--- config.mk ---
export PLATFORM = ihp-sg13g2
export DESIGN_NAME = ahb_arbiter
export DESIGN_NICKNAME = d
export VERILOG_FILES = /design/src/rtl/ahb_arbiter.sv
export SDC_FILE = /design/constraint.sdc
export NUM_CORES = 1
export LEC_CHECK = 0
export ABC_CLOCK_PERIOD_IN_PS = 1500
export BUFFER_PORTS_ARGS = -buffer_cell sg13g2_buf_2
export CORE_AREA = 24 24 87 90
export CTS_CLUSTER_DIAMETER = 200
export DETAILED_ROUTE_END_ITERATION = 6
export DIE_AREA = 0 0 111 114
export GPL_TIMING_DRIVEN = 0
export SETUP_SLACK_MARGIN = 0.4
export SLEW_MARGIN = 20
export SYNTH_ARGS = -nofsm -noshare
export SYNTH_HDL_FRONTEND = slang
export SYNTH_SLANG_ARGS = --single-unit
export TNS_END_PERCENT = 20
--- constraint.sdc ---
create_clock -name hclk -period 1.5 [get_ports hclk]
set_input_delay 0.15 -clock hclk [delete_from_list [all_inputs] [get_ports hclk]]
set_output_delay 0.15 -clock hclk [all_outputs]
set_load 0.01 [all_outputs]
--- src/rtl/ahb_arbiter.sv ---
// Fixed-priority AHB arbiter: index 0 wins, the highest index is the park master.
// Locked transfers hold the bus until hlock drops, plus one tail grant cycle.
module ahb_arbiter #(
    parameter int NUM_MASTERS = 4
) (
    input  logic                   hclk,
    input  logic                   hreset,
    input  logic [NUM_MASTERS-1:0] hbusreq,
    input  logic [NUM_MASTERS-1:0] hlock,
    input  logic                   hready,
    output logic [NUM_MASTERS-1:0] hgrant,
    output logic [3:0]             hmaster,
    output logic                   hmastlock
);

    localparam int IDX_W = $clog2(NUM_MASTERS);

    typedef enum logic [1:0] {
        ARB,
        LOCKED,
        LOCK_TAIL
    } state_e;

    state_e                 state_q, state_d;
    logic [NUM_MASTERS-1:0] hgrant_q, hgrant_d;
    logic [3:0]             hmaster_q, hmaster_d;
    logic                   hmastlock_q, hmastlock_d;

    logic [IDX_W-1:0]       grantIdx;
    logic [IDX_W-1:0]       winnerIdx;
    logic [NUM_MASTERS-1:0] winnerOneHot;

    // An all-zero grant (only right after reset) reads as the park master.
    always_comb begin
        grantIdx = IDX_W'(NUM_MASTERS - 1);
        for (int i = 0; i < NUM_MASTERS; i++) begin
            if (hgrant_q[i]) begin
                grantIdx = IDX_W'(i);
            end
        end
    end

    always_comb begin
        winnerIdx = IDX_W'(NUM_MASTERS - 1);
        for (int i = NUM_MASTERS - 1; i >= 0; i--) begin
            if (hbusreq[i] || hlock[i]) begin
                winnerIdx = IDX_W'(i);
            end
        end
    end

    always_comb begin
        winnerOneHot = '0;
        for (int i = 0; i < NUM_MASTERS; i++) begin
            winnerOneHot[i] = (winnerIdx == IDX_W'(i));
        end
    end

    always_comb begin
        state_d     = state_q;
        hgrant_d    = hgrant_q;
        hmaster_d   = hmaster_q;
        hmastlock_d = hmastlock_q;
        if (hready) begin
            hmaster_d   = 4'(grantIdx);
            hmastlock_d = hlock[grantIdx];
            case (state_q)
                LOCKED: begin
                    if (!hlock[grantIdx]) begin
                        state_d = LOCK_TAIL;
                    end
                end
                // The tail cycle re-arbitrates just like ARB, so both share this path.
                default: begin
                    hgrant_d = winnerOneHot;
                    state_d  = (hlock[winnerIdx] && hbusreq[winnerIdx]) ? LOCKED : ARB;
                end
            endcase
        end
    end

    always_ff @(posedge hclk or negedge hreset) begin
        if (!hreset) begin
            state_q     <= ARB;
            hgrant_q    <= '0;
            hmaster_q   <= 4'(NUM_MASTERS - 1);
            hmastlock_q <= 1'b0;
        end else begin
            state_q     <= state_d;
            hgrant_q    <= hgrant_d;
            hmaster_q   <= hmaster_d;
            hmastlock_q <= hmastlock_d;
        end
    end

    assign hgrant    = hgrant_q;
    assign hmaster   = hmaster_q;
    assign hmastlock = hmastlock_q;

endmodule
==> flow_summary_export.csv, run 1 <==
group,metric,value,unit
synthesis,synth_comb_area_leader,"simple AND/OR/NAND/NOR gates",
clocking,h-tree-depth,1,
run_status,status,"completed",
floorplan,die_y,114,µm
power_and_ir_drop,worst_ir_drop_vdd,1.85,mV
global_routing,grt_use_total,2.34,%
worst_setup_path,cp-end-kind,"flop",
synthesis,muxShareOfSynthArea,0,%
cells_and_area,utilization,29.4,%
worst_setup_path,reg2regPathDepth,5,
power_and_ir_drop,p_leak,167,nW
job,cap_viol_max_count,0,
clocking,cts_buffers,3,
sta,rsz0062_at_grt,"no",
sta,slew_violations,0,
detailed_routing,ant_nets,0,
clocking,clk_pin_slew,50,ps
power_and_ir_drop,clockPowerShare,14.6,%
detailed_routing,first_pass_iters,2,
clocking,postCtsResizedCells,0,
global_routing,grt_pass1_vias,512,
synthesis,ys_ff_latch,9,
sta,fmax,1.06,GHz
worst_setup_path,r2r_start,"hgrant[1]$_DFFE_PN0P_",
synthesis,yosysSeqAreaShare,48.4,%
synthesis,synth_compound_area_share,20.3,%
sta,relSlewSlack,90.9,%
worst_setup_path,slowest_stage,"dfrbpq_1",
power_and_ir_drop,switching_share,22.6,%
synthesis,synthSimpleGateAreaFrac,22.5,%
sta,setup_viol,0,
place,place_ws,564,ps
detailed_routing,via_count,481,
clocking,root_buffer,"buf_2",
power_and_ir_drop,p_int,0.000490,W
worst_setup_path,crit_family,"compound AO/OA/AOI/OAI gates",
clocking,cts_setup_buffers,0,
worst_setup_path,cp_cell_sequence,"nand2b_1, a21o_1, a221oi_1, or2_1, o21ai_1",
detailed_routing,wl,1990,µm
synthesis,synthXorXnorAreaFrac,1.59,%
power_and_ir_drop,pwr-share-seq,63.3,%
synthesis,ys_types,17,
global_routing,metal2_usage,4.63,%
worst_setup_path,worstPathRequired,1540,ps
worst_setup_path,critical_path_class,"reg2reg",
sta,fin_ws,553,ps
power_and_ir_drop,power_density,566,mW/mm²
detailed_routing,wire_per_inst,22.9,µm
sta,skew,1.40,ps
synthesis,syn_avg_cell_area,14.5,µm²
cells_and_area,drive_gt1_share,24.1,%
synthesis,syn_inst,63,
global_routing,grt_use_metal3,4.69,%
worst_setup_path,cpPeakStageDelay,220,ps
cells_and_area,multiInputGateArea,405,µm²
global_routing,grt_antenna_before_repair,0,
sta,drv_fanout,0,
clocking,tritoncts,"built",
power_and_ir_drop,p_switching,0.000143,W
worst_setup_path,worst-path-buf-inv,0,
floorplan,die_area,0.0127,mm²
clocking,insertion_delay,160,ps
floorplan,rows,16,
cells_and_area,seqCellArea,441,µm²
global_routing,overflow,0,
floorplan,die_x,111,µm
global_routing,top_usage_layer,"Metal3",
place,place_congestion,0.502,
floorplan,io_pins,20,
floorplan,taps,0,
clocking,cts_sinks,9,
detailed_routing,routed_via_density,5.53,
sta,worst_pin_slew,229,ps
clocking,clk_path_buf_depth,2,
detailed_routing,drt_iter0_markers,26,
global_routing,grt_max_degree,9,
worst_setup_path,r2r_setup_slack,550,ps
floorplan,initial_core_util,24.0,%
cells_and_area,diodes,0,
detailed_routing,metal2_length,863,µm
cells_and_area,fillCellCount,283,
detailed_routing,wl_metal3,1130,µm
worst_setup_path,critPathLaunchType,"flop",
place,portBuffers,17,
detailed_routing,route.detailed.drc,0,
sta,finalHoldViolCount,0,
worst_setup_path,rr_endpoint,"state_q[0]$_DFFE_PN0P_",
synthesis,syn_area,911,µm²
power_and_ir_drop,combPwrFrac,22.1,%
cells_and_area,area_delta_synth_final,22.9,%
min_path,hold_class,"in2async",
sta,setup_tns,0,ps
place,dpl.hpwl,1670,µm
worst_setup_path,cp_max_fo,5,
clocking,postCtsHoldBufs,0,
detailed_routing,metal4_length,0,µm
cells_and_area,nets,99,
worst_setup_path,cp.arrival,990,ps
sta,fin_crit,947,ps
global_routing,grt_pass1_wl,3130,µm
sta,period_share,63.1,%
global_routing,grt_use_metal4,0,%
floorplan,coreArea,0.00380,mm²
synthesis,yosys_warnings,1,
-- metal layers --
layer	share of wire (%)	up-vias
Metal4	0	0
Metal3	57	0
Metal1	-	264
Metal2	43	217
Metal5	0	-
-- sequential cells by signal, indices dropped and copies added, names as in the netlist --
signal and cells:
hgrant 4, hmastlock 1, hmaster 2, state_q 2
-- worst max-delay path by stage --
| stage | from | cells past startpoint | endpoint |
|---|---|---|---|
| 3_5_place_dp | hgrant[1]$_DFFE_PN0P_ | 5 | state_q[0]$_DFFE_PN0P_ |
| 6_report | hgrant[1]$_DFFE_PN0P_ | 5 | state_q[0]$_DFFE_PN0P_ |
| 2_1_floorplan | hgrant[1]$_DFFE_PN0P_ | 5 | state_q[0]$_DFFE_PN0P_ |
| 5_1_grt | hgrant[1]$_DFFE_PN0P_ | 5 | state_q[0]$_DFFE_PN0P_ |
| 4_1_cts | hgrant[1]$_DFFE_PN0P_ | 5 | state_q[0]$_DFFE_PN0P_ |
| 3_3_place_gp | hgrant[1]$_DFFE_PN0P_ | 5 | state_q[0]$_DFFE_PN0P_ |
-- cell usage in the layout (no fill, tap or decap), drive strengths merged --
master  instances
tielo           2
nand2b          4
nor4            3
nand3b          1
a221oi          2
o21ai           9
inv             9
a21oi           4
xor2            1
buf            24
or2             1
nand2           8
dfrbpq          9
a21o            3
nand3           1
nor2            6
-- logic make-up (layout without fill, tap and decap cells) --
family | after synthesis | in the layout
flops | 9 | 9
buf+inv | 10 | 33
xor+xnor | 1 | 1
simple gates | 24 | 24
other cells | 1 | 2
compound gates | 18 | 18
-- cell usage after synthesis --
library cell | instances | area share [%]
a21o_1 | 3 | 4.2
a21oi_1 | 4 | 4.0
a221oi_1 | 2 | 3.2
buf_1 | 2 | 1.6
dfrbpq_1 | 9 | 48
inv_1 | 8 | 4.8
nand2_1 | 7 | 5.6
nand2_2 | 1 | 1.2
nand2b_1 | 4 | 4.0
nand3_1 | 1 | 1.0
nand3b_1 | 1 | 1.4
nor2_1 | 6 | 4.8
nor4_1 | 3 | 3.6
o21ai_1 | 9 | 9.0
or2_1 | 1 | 1.0
tielo | 1 | 0.80
xor2_1 | 1 | 1.6
-- through the flow --
step | instance area, µm² | hold slack (ps) | instances | power [W]
after floorplan | 918 | 224 | 64 | 0.000483
after global routing | 1120 | 142 | 87 | 0.000670
after CTS | 1120 | 154 | 87 | 0.000639
after global placement | 1070 | 271 | 81 | 0.000543
final | 1120 | 157 | 87 | 0.000633
after detailed placement | 1090 | 287 | 83 | 0.000549
-- power by group through the flow --
stage	clock network (W)	registers, W	logic [W]
finish	0.0000926	0.000401	0.000140
global route	0.000106	0.000405	0.000159
CTS	0.0000950	0.000402	0.000143
detailed placement	0	0.000406	0.000142
global placement	0	0.000406	0.000137
floorplan	0	0.000407	0.0000761
-- cell type report --
class | count | share of cell area (%)
multi-input cells | 43 | 36.1
flip-flops and latches | 9 | 39.4
plain buffers | 2 | 1.30
inverters | 8 | 3.89
clock inverters | 1 | 0.486
repair buffers | 19 | 15.1
tie cells | 2 | 1.30
clock buffers | 3 | 2.43
No activity file was read; power rests on OpenSTA's default activity.
==> run 2, diff against run 1 <==
ABC_CLOCK_PERIOD_IN_PS = 800   (was 1500)
clock period = 0.8 ns   (was 1.5 ns; I/O delays follow)
==> flow_summary_export.csv, run 2 (synthesis results as in run 1) <==
group,metric,value,unit
run_status,status,"finished, violations left",
run_status,violations,"negative setup slack",
detailed_routing,ant_nets,0,
cells_and_area,drive_gt1_share,35.5,%
cells_and_area,area_delta_synth_final,37.6,%
detailed_routing,drt_iter0_markers,52,
global_routing,grt_use_total,2.35,%
worst_setup_path,cp_cell_sequence,"nand2b_1, a21o_1, a221oi_1, or2_1, o21ai_1",
place,place_area,0.00109,mm²
floorplan,die_y,114,µm
floorplan,taps,0,
place,dpl.hpwl,1630,µm
sta,finalHoldViolCount,0,
floorplan,initial_core_util,24.0,%
floorplan,io_pins,20,
sta,skew,0.978,ps
detailed_routing,metal4_length,13,µm
clocking,insertion_delay,150,ps
global_routing,grt_antenna_before_repair,0,
power_and_ir_drop,worst_ir_drop_vdd,3.96,mV
floorplan,rows,16,
power_and_ir_drop,switching_share,22.1,%
detailed_routing,routed_via_density,5.19,
detailed_routing,metal2_length,1070,µm
clocking,clk_pin_slew,50,ps
sta,relSlewSlack,92.2,%
worst_setup_path,slowest_stage,"dfrbpq_2",
power_and_ir_drop,p_leak,163,nW
clocking,cts_sinks,9,
cells_and_area,layout_common_cells,"buf_2, o21ai_1, inv_1, nand2_1, buf_1",
power_and_ir_drop,p_switching,0.000283,W
detailed_routing,wl_metal3,926,µm
worst_setup_path,critical_path_class,"reg2reg",
min_path,hold_class,"in2async",
worst_setup_path,worstPathRequired,840,ps
power_and_ir_drop,combPwrFrac,27.6,%
detailed_routing,first_pass_iters,4,
clocking,root_buffer,"buf_2",
job,cap_viol_max_count,0,
cells_and_area,diodes,0,
sta,fin_crit,916,ps
clocking,cts_buffers,3,
place,portBuffers,17,
detailed_routing,via_count,483,
worst_setup_path,reg2regPathDepth,5,
power_and_ir_drop,p_int,0.000996,W
cells_and_area,layout.cells.most_common,"buf_2",
detailed_routing,wire_per_inst,21.6,µm
global_routing,grt_pass1_wl,3120,µm
place,place_congestion,0.499,
clocking,h-tree-depth,1,
floorplan,die_area,0.0127,mm²
cells_and_area,final_area,0.00125,mm²
global_routing,grt_max_degree,9,
clocking,clk_path_buf_depth,2,
worst_setup_path,critPathLaunchType,"flop",
cells_and_area,largest_register_ffs,4,
worst_setup_path,cp_max_fo,4,
sta,worst_pin_slew,195,ps
detailed_routing,route.detailed.drc,0,
worst_setup_path,cp-end-kind,"flop",
sta,rsz0062_at_grt,"yes",
floorplan,coreArea,0.00380,mm²
power_and_ir_drop,clockPowerShare,13.3,%
worst_setup_path,cpPeakStageDelay,200,ps
sta,fin_ws,-116,ps
sta,setup_tns,-306,ps
sta,period_share,114,%
power_and_ir_drop,pwr-share-seq,59.1,%
clocking,tritoncts,"built",
global_routing,grt_pass1_vias,531,
detailed_routing,wl,2010,µm
clocking,postCtsHoldBufs,0,
sta,slew_violations,0,
worst_setup_path,cp.arrival,960,ps
sta,setup_viol,4,
cells_and_area,nets,105,
sta,drv_fanout,0,
global_routing,overflow,0,
sta,fmax,1.09,GHz
power_and_ir_drop,power_density,1020,mW/mm²
floorplan,die_x,111,µm
==> run 2: cell count changes in the layout (fill, tap and decap cells not counted), sizes merged <==
cell  before  now
buf       24   30
==> run 2: power groups by stage <==
stage / logic (W) / clock network [W] / registers [W]
after CTS: 0.000339 / 0.000181 / 0.000754
after detailed placement: 0.000264 / 0 / 0.000766
after global placement: 0.000260 / 0 / 0.000764
after global routing: 0.000394 / 0.000212 / 0.000760
final: 0.000353 / 0.000170 / 0.000755
after floorplan: 0.000143 / 0 / 0.000768
==> run 2: critical path, delay by kind of cell, from the launching register on <==
| kind | cells | cell delay (ps) |
|---|---|---|
| AO/OA/AOI/OAI | 3 | 380 |
| AND/OR/NAND/NOR | 2 | 240 |
| flip-flops | 1 | 200 |
==> run 2: layer usage <==
metal   up-vias  global-route usage (%)  share of wire (%)
Metal4        0                       0               0.65
Metal2      202                    5.59                 53
Metal5        -                       0                  0
Metal3        4                    4.01                 46
Metal1      277                       -                  -
==> run 2: worst paths after layout <==
path,slack (ps),end,from
max reg2reg,-120,state_q[0]$_DFFE_PN0P_,hgrant[1]$_DFFE_PN0P_
min in group hclk,110,hmaster[0]$_DFFE_PN1P_,hready
max,-120,state_q[0]$_DFFE_PN0P_,hgrant[1]$_DFFE_PN0P_
max in group asynchronous,510,hmaster[0]$_DFFE_PN1P_,hreset
min,100,hmaster[1]$_DFFE_PN1P_,hreset
min reg2reg,290,state_q[1]$_DFFE_PN0P_,state_q[1]$_DFFE_PN0P_
==> run 2: final cells by class <==
class | count | area (µm²)
multi-input cells | 43 | 419
flip-flops and latches | 9 | 450
repair buffers | 25 | 276
clock inverters | 1 | 5.44
fillers | 268 | 2550
plain buffers | 2 | 14.5
inverters | 8 | 47.2
tie cells | 2 | 14.5
clock buffers | 3 | 27.2
==> run 2: per-stage QoR <==
step                      total power [W]  util, %  cells  setup WS [ps]  hold WS (ps)
after floorplan                  0.000911        -     64          -21.7           154
after global placement            0.00102     28.3     81          -73.0           272
after detailed placement          0.00103     28.7     83          -76.0           260
after CTS                         0.00127     31.8     91          -75.9          92.6
after global routing              0.00137     33.0     93           -184          79.7
final                             0.00128     33.0     93           -116          99.7
==> run 2: timing repair <==
item                                    in CTS  in global routing
pin swaps                                    2                  5
endpoints found under the setup margin      16                 19
setup buffers                                4                  2
resized for setup                            9                  6
==> run 3, diff against run 2 <==
==> constraint.sdc (replaced) <==
create_clock -name hclk -period 0.8 [get_ports hclk]
set_input_delay 0.04 -clock hclk [delete_from_list [all_inputs] [get_ports hclk]]
set_output_delay 0.04 -clock hclk [all_outputs]
set_load 0.01 [all_outputs]
==> flow_summary_export.csv, run 3 (synthesis results as in run 1) <==
group,metric,value,unit
clocking,root_buffer,"buf_2",
run_status,status,"finished, violations left",
power_and_ir_drop,p_switching,0.000283,W
detailed_routing,ant_nets,0,
floorplan,taps,0,
worst_setup_path,critPathLaunchType,"flop",
sta,fin_ws,-117,ps
floorplan,io_pins,20,
worst_setup_path,worstPathRequired,840,ps
floorplan,rows,16,
power_and_ir_drop,p_total,0.00128,W
place,place_ws,-76.0,ps
worst_setup_path,cp_max_fo,4,
sta,finalHoldViolCount,0,
detailed_routing,route.detailed.drc,0,
cells_and_area,layout.cells.most_common,"buf_2",
global_routing,grt_pass1_wl,3120,µm
sta,rsz0062_at_grt,"yes",
cells_and_area,fillCellCount,267,
global_routing,overflow,0,
min_path,hold_class,"in2async",
power_and_ir_drop,clockPowerShare,13.3,%
clocking,cts_buffers,3,
clocking,insertion_delay,150,ps
power_and_ir_drop,worst_ir_drop_vdd,3.97,mV
cells_and_area,drive_gt1_share,34.4,%
power_and_ir_drop,switching_share,22.1,%
global_routing,grt_pass1_vias,531,
worst_setup_path,cpPeakStageDelay,200,ps
floorplan,initial_core_util,24.0,%
sta,setup_viol,4,
cells_and_area,utilization,32.9,%
detailed_routing,via_count,487,
worst_setup_path,reg2regPathDepth,5,
global_routing,grt_use_total,2.35,%
cells_and_area,nets,105,
detailed_routing,first_pass_iters,4,
place,portBuffers,17,
global_routing,grt_antenna_before_repair,0,
worst_setup_path,rr_endpoint,"state_q[0]$_DFFE_PN0P_",
cells_and_area,diodes,0,
sta,drv_fanout,0,
floorplan,die_area,0.0127,mm²
clocking,cts_sinks,9,
power_and_ir_drop,pwr-share-seq,59.1,%
detailed_routing,drt_iter0_markers,36,
floorplan,die_x,111,µm
sta,fin_crit,917,ps
place,dpl.hpwl,1630,µm
floorplan,die_y,114,µm
power_and_ir_drop,p_leak,164,nW
sta,period_share,115,%
worst_setup_path,cp-startpoint,"hgrant[1]$_DFFE_PN0P_",
detailed_routing,routed_via_density,5.24,
global_routing,grt_max_degree,9,
worst_setup_path,slowest_stage,"dfrbpq_2",
sta,slew_violations,0,
sta,fmax,1.09,GHz
cells_and_area,area_delta_synth_final,37.5,%
clocking,clk_pin_slew,50,ps
worst_setup_path,cp_cell_sequence,"nand2b_1, a21o_1, a221oi_1, or2_1, o21ai_1",
run_status,violations,"negative setup slack",
sta,relSlewSlack,91.0,%
power_and_ir_drop,power_density,1020,mW/mm²
clocking,tritoncts,"built",
worst_setup_path,r2r_setup_slack,-120,ps
worst_setup_path,endpoint,"state_q[0]$_DFFE_PN0P_",
sta,worst_pin_slew,227,ps
power_and_ir_drop,p_int,0.000995,W
worst_setup_path,r2r_start,"hgrant[1]$_DFFE_PN0P_",
power_and_ir_drop,combPwrFrac,27.6,%
cells_and_area,largest_register_ffs,4,
place,place_congestion,0.499,
clocking,postCtsHoldBufs,0,
worst_setup_path,cp.arrival,960,ps
worst_setup_path,critical_path_class,"reg2reg",
clocking,clk_path_buf_depth,2,
cells_and_area,layout_common_cells,"buf_2, o21ai_1, buf_1, inv_1, nand2_1",
detailed_routing,wire_per_inst,21.5,µm
job,cap_viol_max_count,0,
sta,skew,0.451,ps
detailed_routing,wl,2000,µm
worst_setup_path,cp-end-kind,"flop",
floorplan,coreArea,0.00380,mm²
clocking,h-tree-depth,1,
[run 3: worst min path at each step]
stage,from,end,slack [ps],depth (start not counted)
2_1_floorplan,hready,hmaster[0]$_DFFE_PN1P_,110,1
3_3_place_gp,hready,hmaster[0]$_DFFE_PN1P_,230,2
3_5_place_dp,hreset,hmaster[1]$_DFFE_PN1P_,220,1
4_1_cts,hreset,hmaster[1]$_DFFE_PN1P_,50,1
5_1_grt,hreset,hmaster[1]$_DFFE_PN1P_,40,1
6_report,hreset,hmaster[1]$_DFFE_PN1P_,60,1
[run 3: stage by stage]
step	setup TNS, ps	hold slack, ps	cell area, µm²	std cells
2_1_floorplan	-29.1	114	922	64
3_3_place_gp	-172	232	1080	81
3_5_place_dp	-259	220	1090	83
4_1_cts	-200	52.6	1210	91
5_1_grt	-586	39.3	1250	93
6_report	-310	58.1	1250	93
[run 3: layer usage]
layer   wire length [µm]  track usage [%]  part of all wire, %  up-vias
Metal5                 0                0                    0        -
Metal1                 -                -                    -      278
Metal4                 6                0                 0.30        0
Metal2              1070             5.59                   53      205
Metal3               930             4.01                   46        4
[run 3: worst max-delay path: cells and delay by family (launching register included)]
family	cells	cell delay (ps)
compound gates	3	380
simple gates	2	240
flops	1	200
[run 3: what timing repair did]
| item | CTS | global route |
|---|---|---|
| setup buffers | 4 | 2 |
| setup endpoints to repair | 16 | 16 |
| gates resized for setup | 9 | 5 |
| pin swaps | 2 | 5 |
[run 3: area by class of cell]
class / instances / area [µm²] / area share (%)
clock inverters: 1 / 5.44 / 0.435
repair buffers: 25 / 274 / 21.9
plain buffers: 2 / 14.5 / 1.16
inverters: 8 / 47.2 / 3.77
clock buffers: 3 / 27.2 / 2.17
tie cells: 2 / 14.5 / 1.16
multi-input cells: 43 / 419 / 33.5
flip-flops and latches: 9 / 450 / 35.9
[run 3: power by group through the flow]
stage,Clock (W),Combinational [W],Sequential [W]
CTS,0.000181,0.000339,0.000754
global placement,0,0.000260,0.000764
finish,0.000170,0.000353,0.000756
floorplan,0,0.000143,0.000768
detailed placement,0,0.000264,0.000766
global route,0.000212,0.000394,0.000760
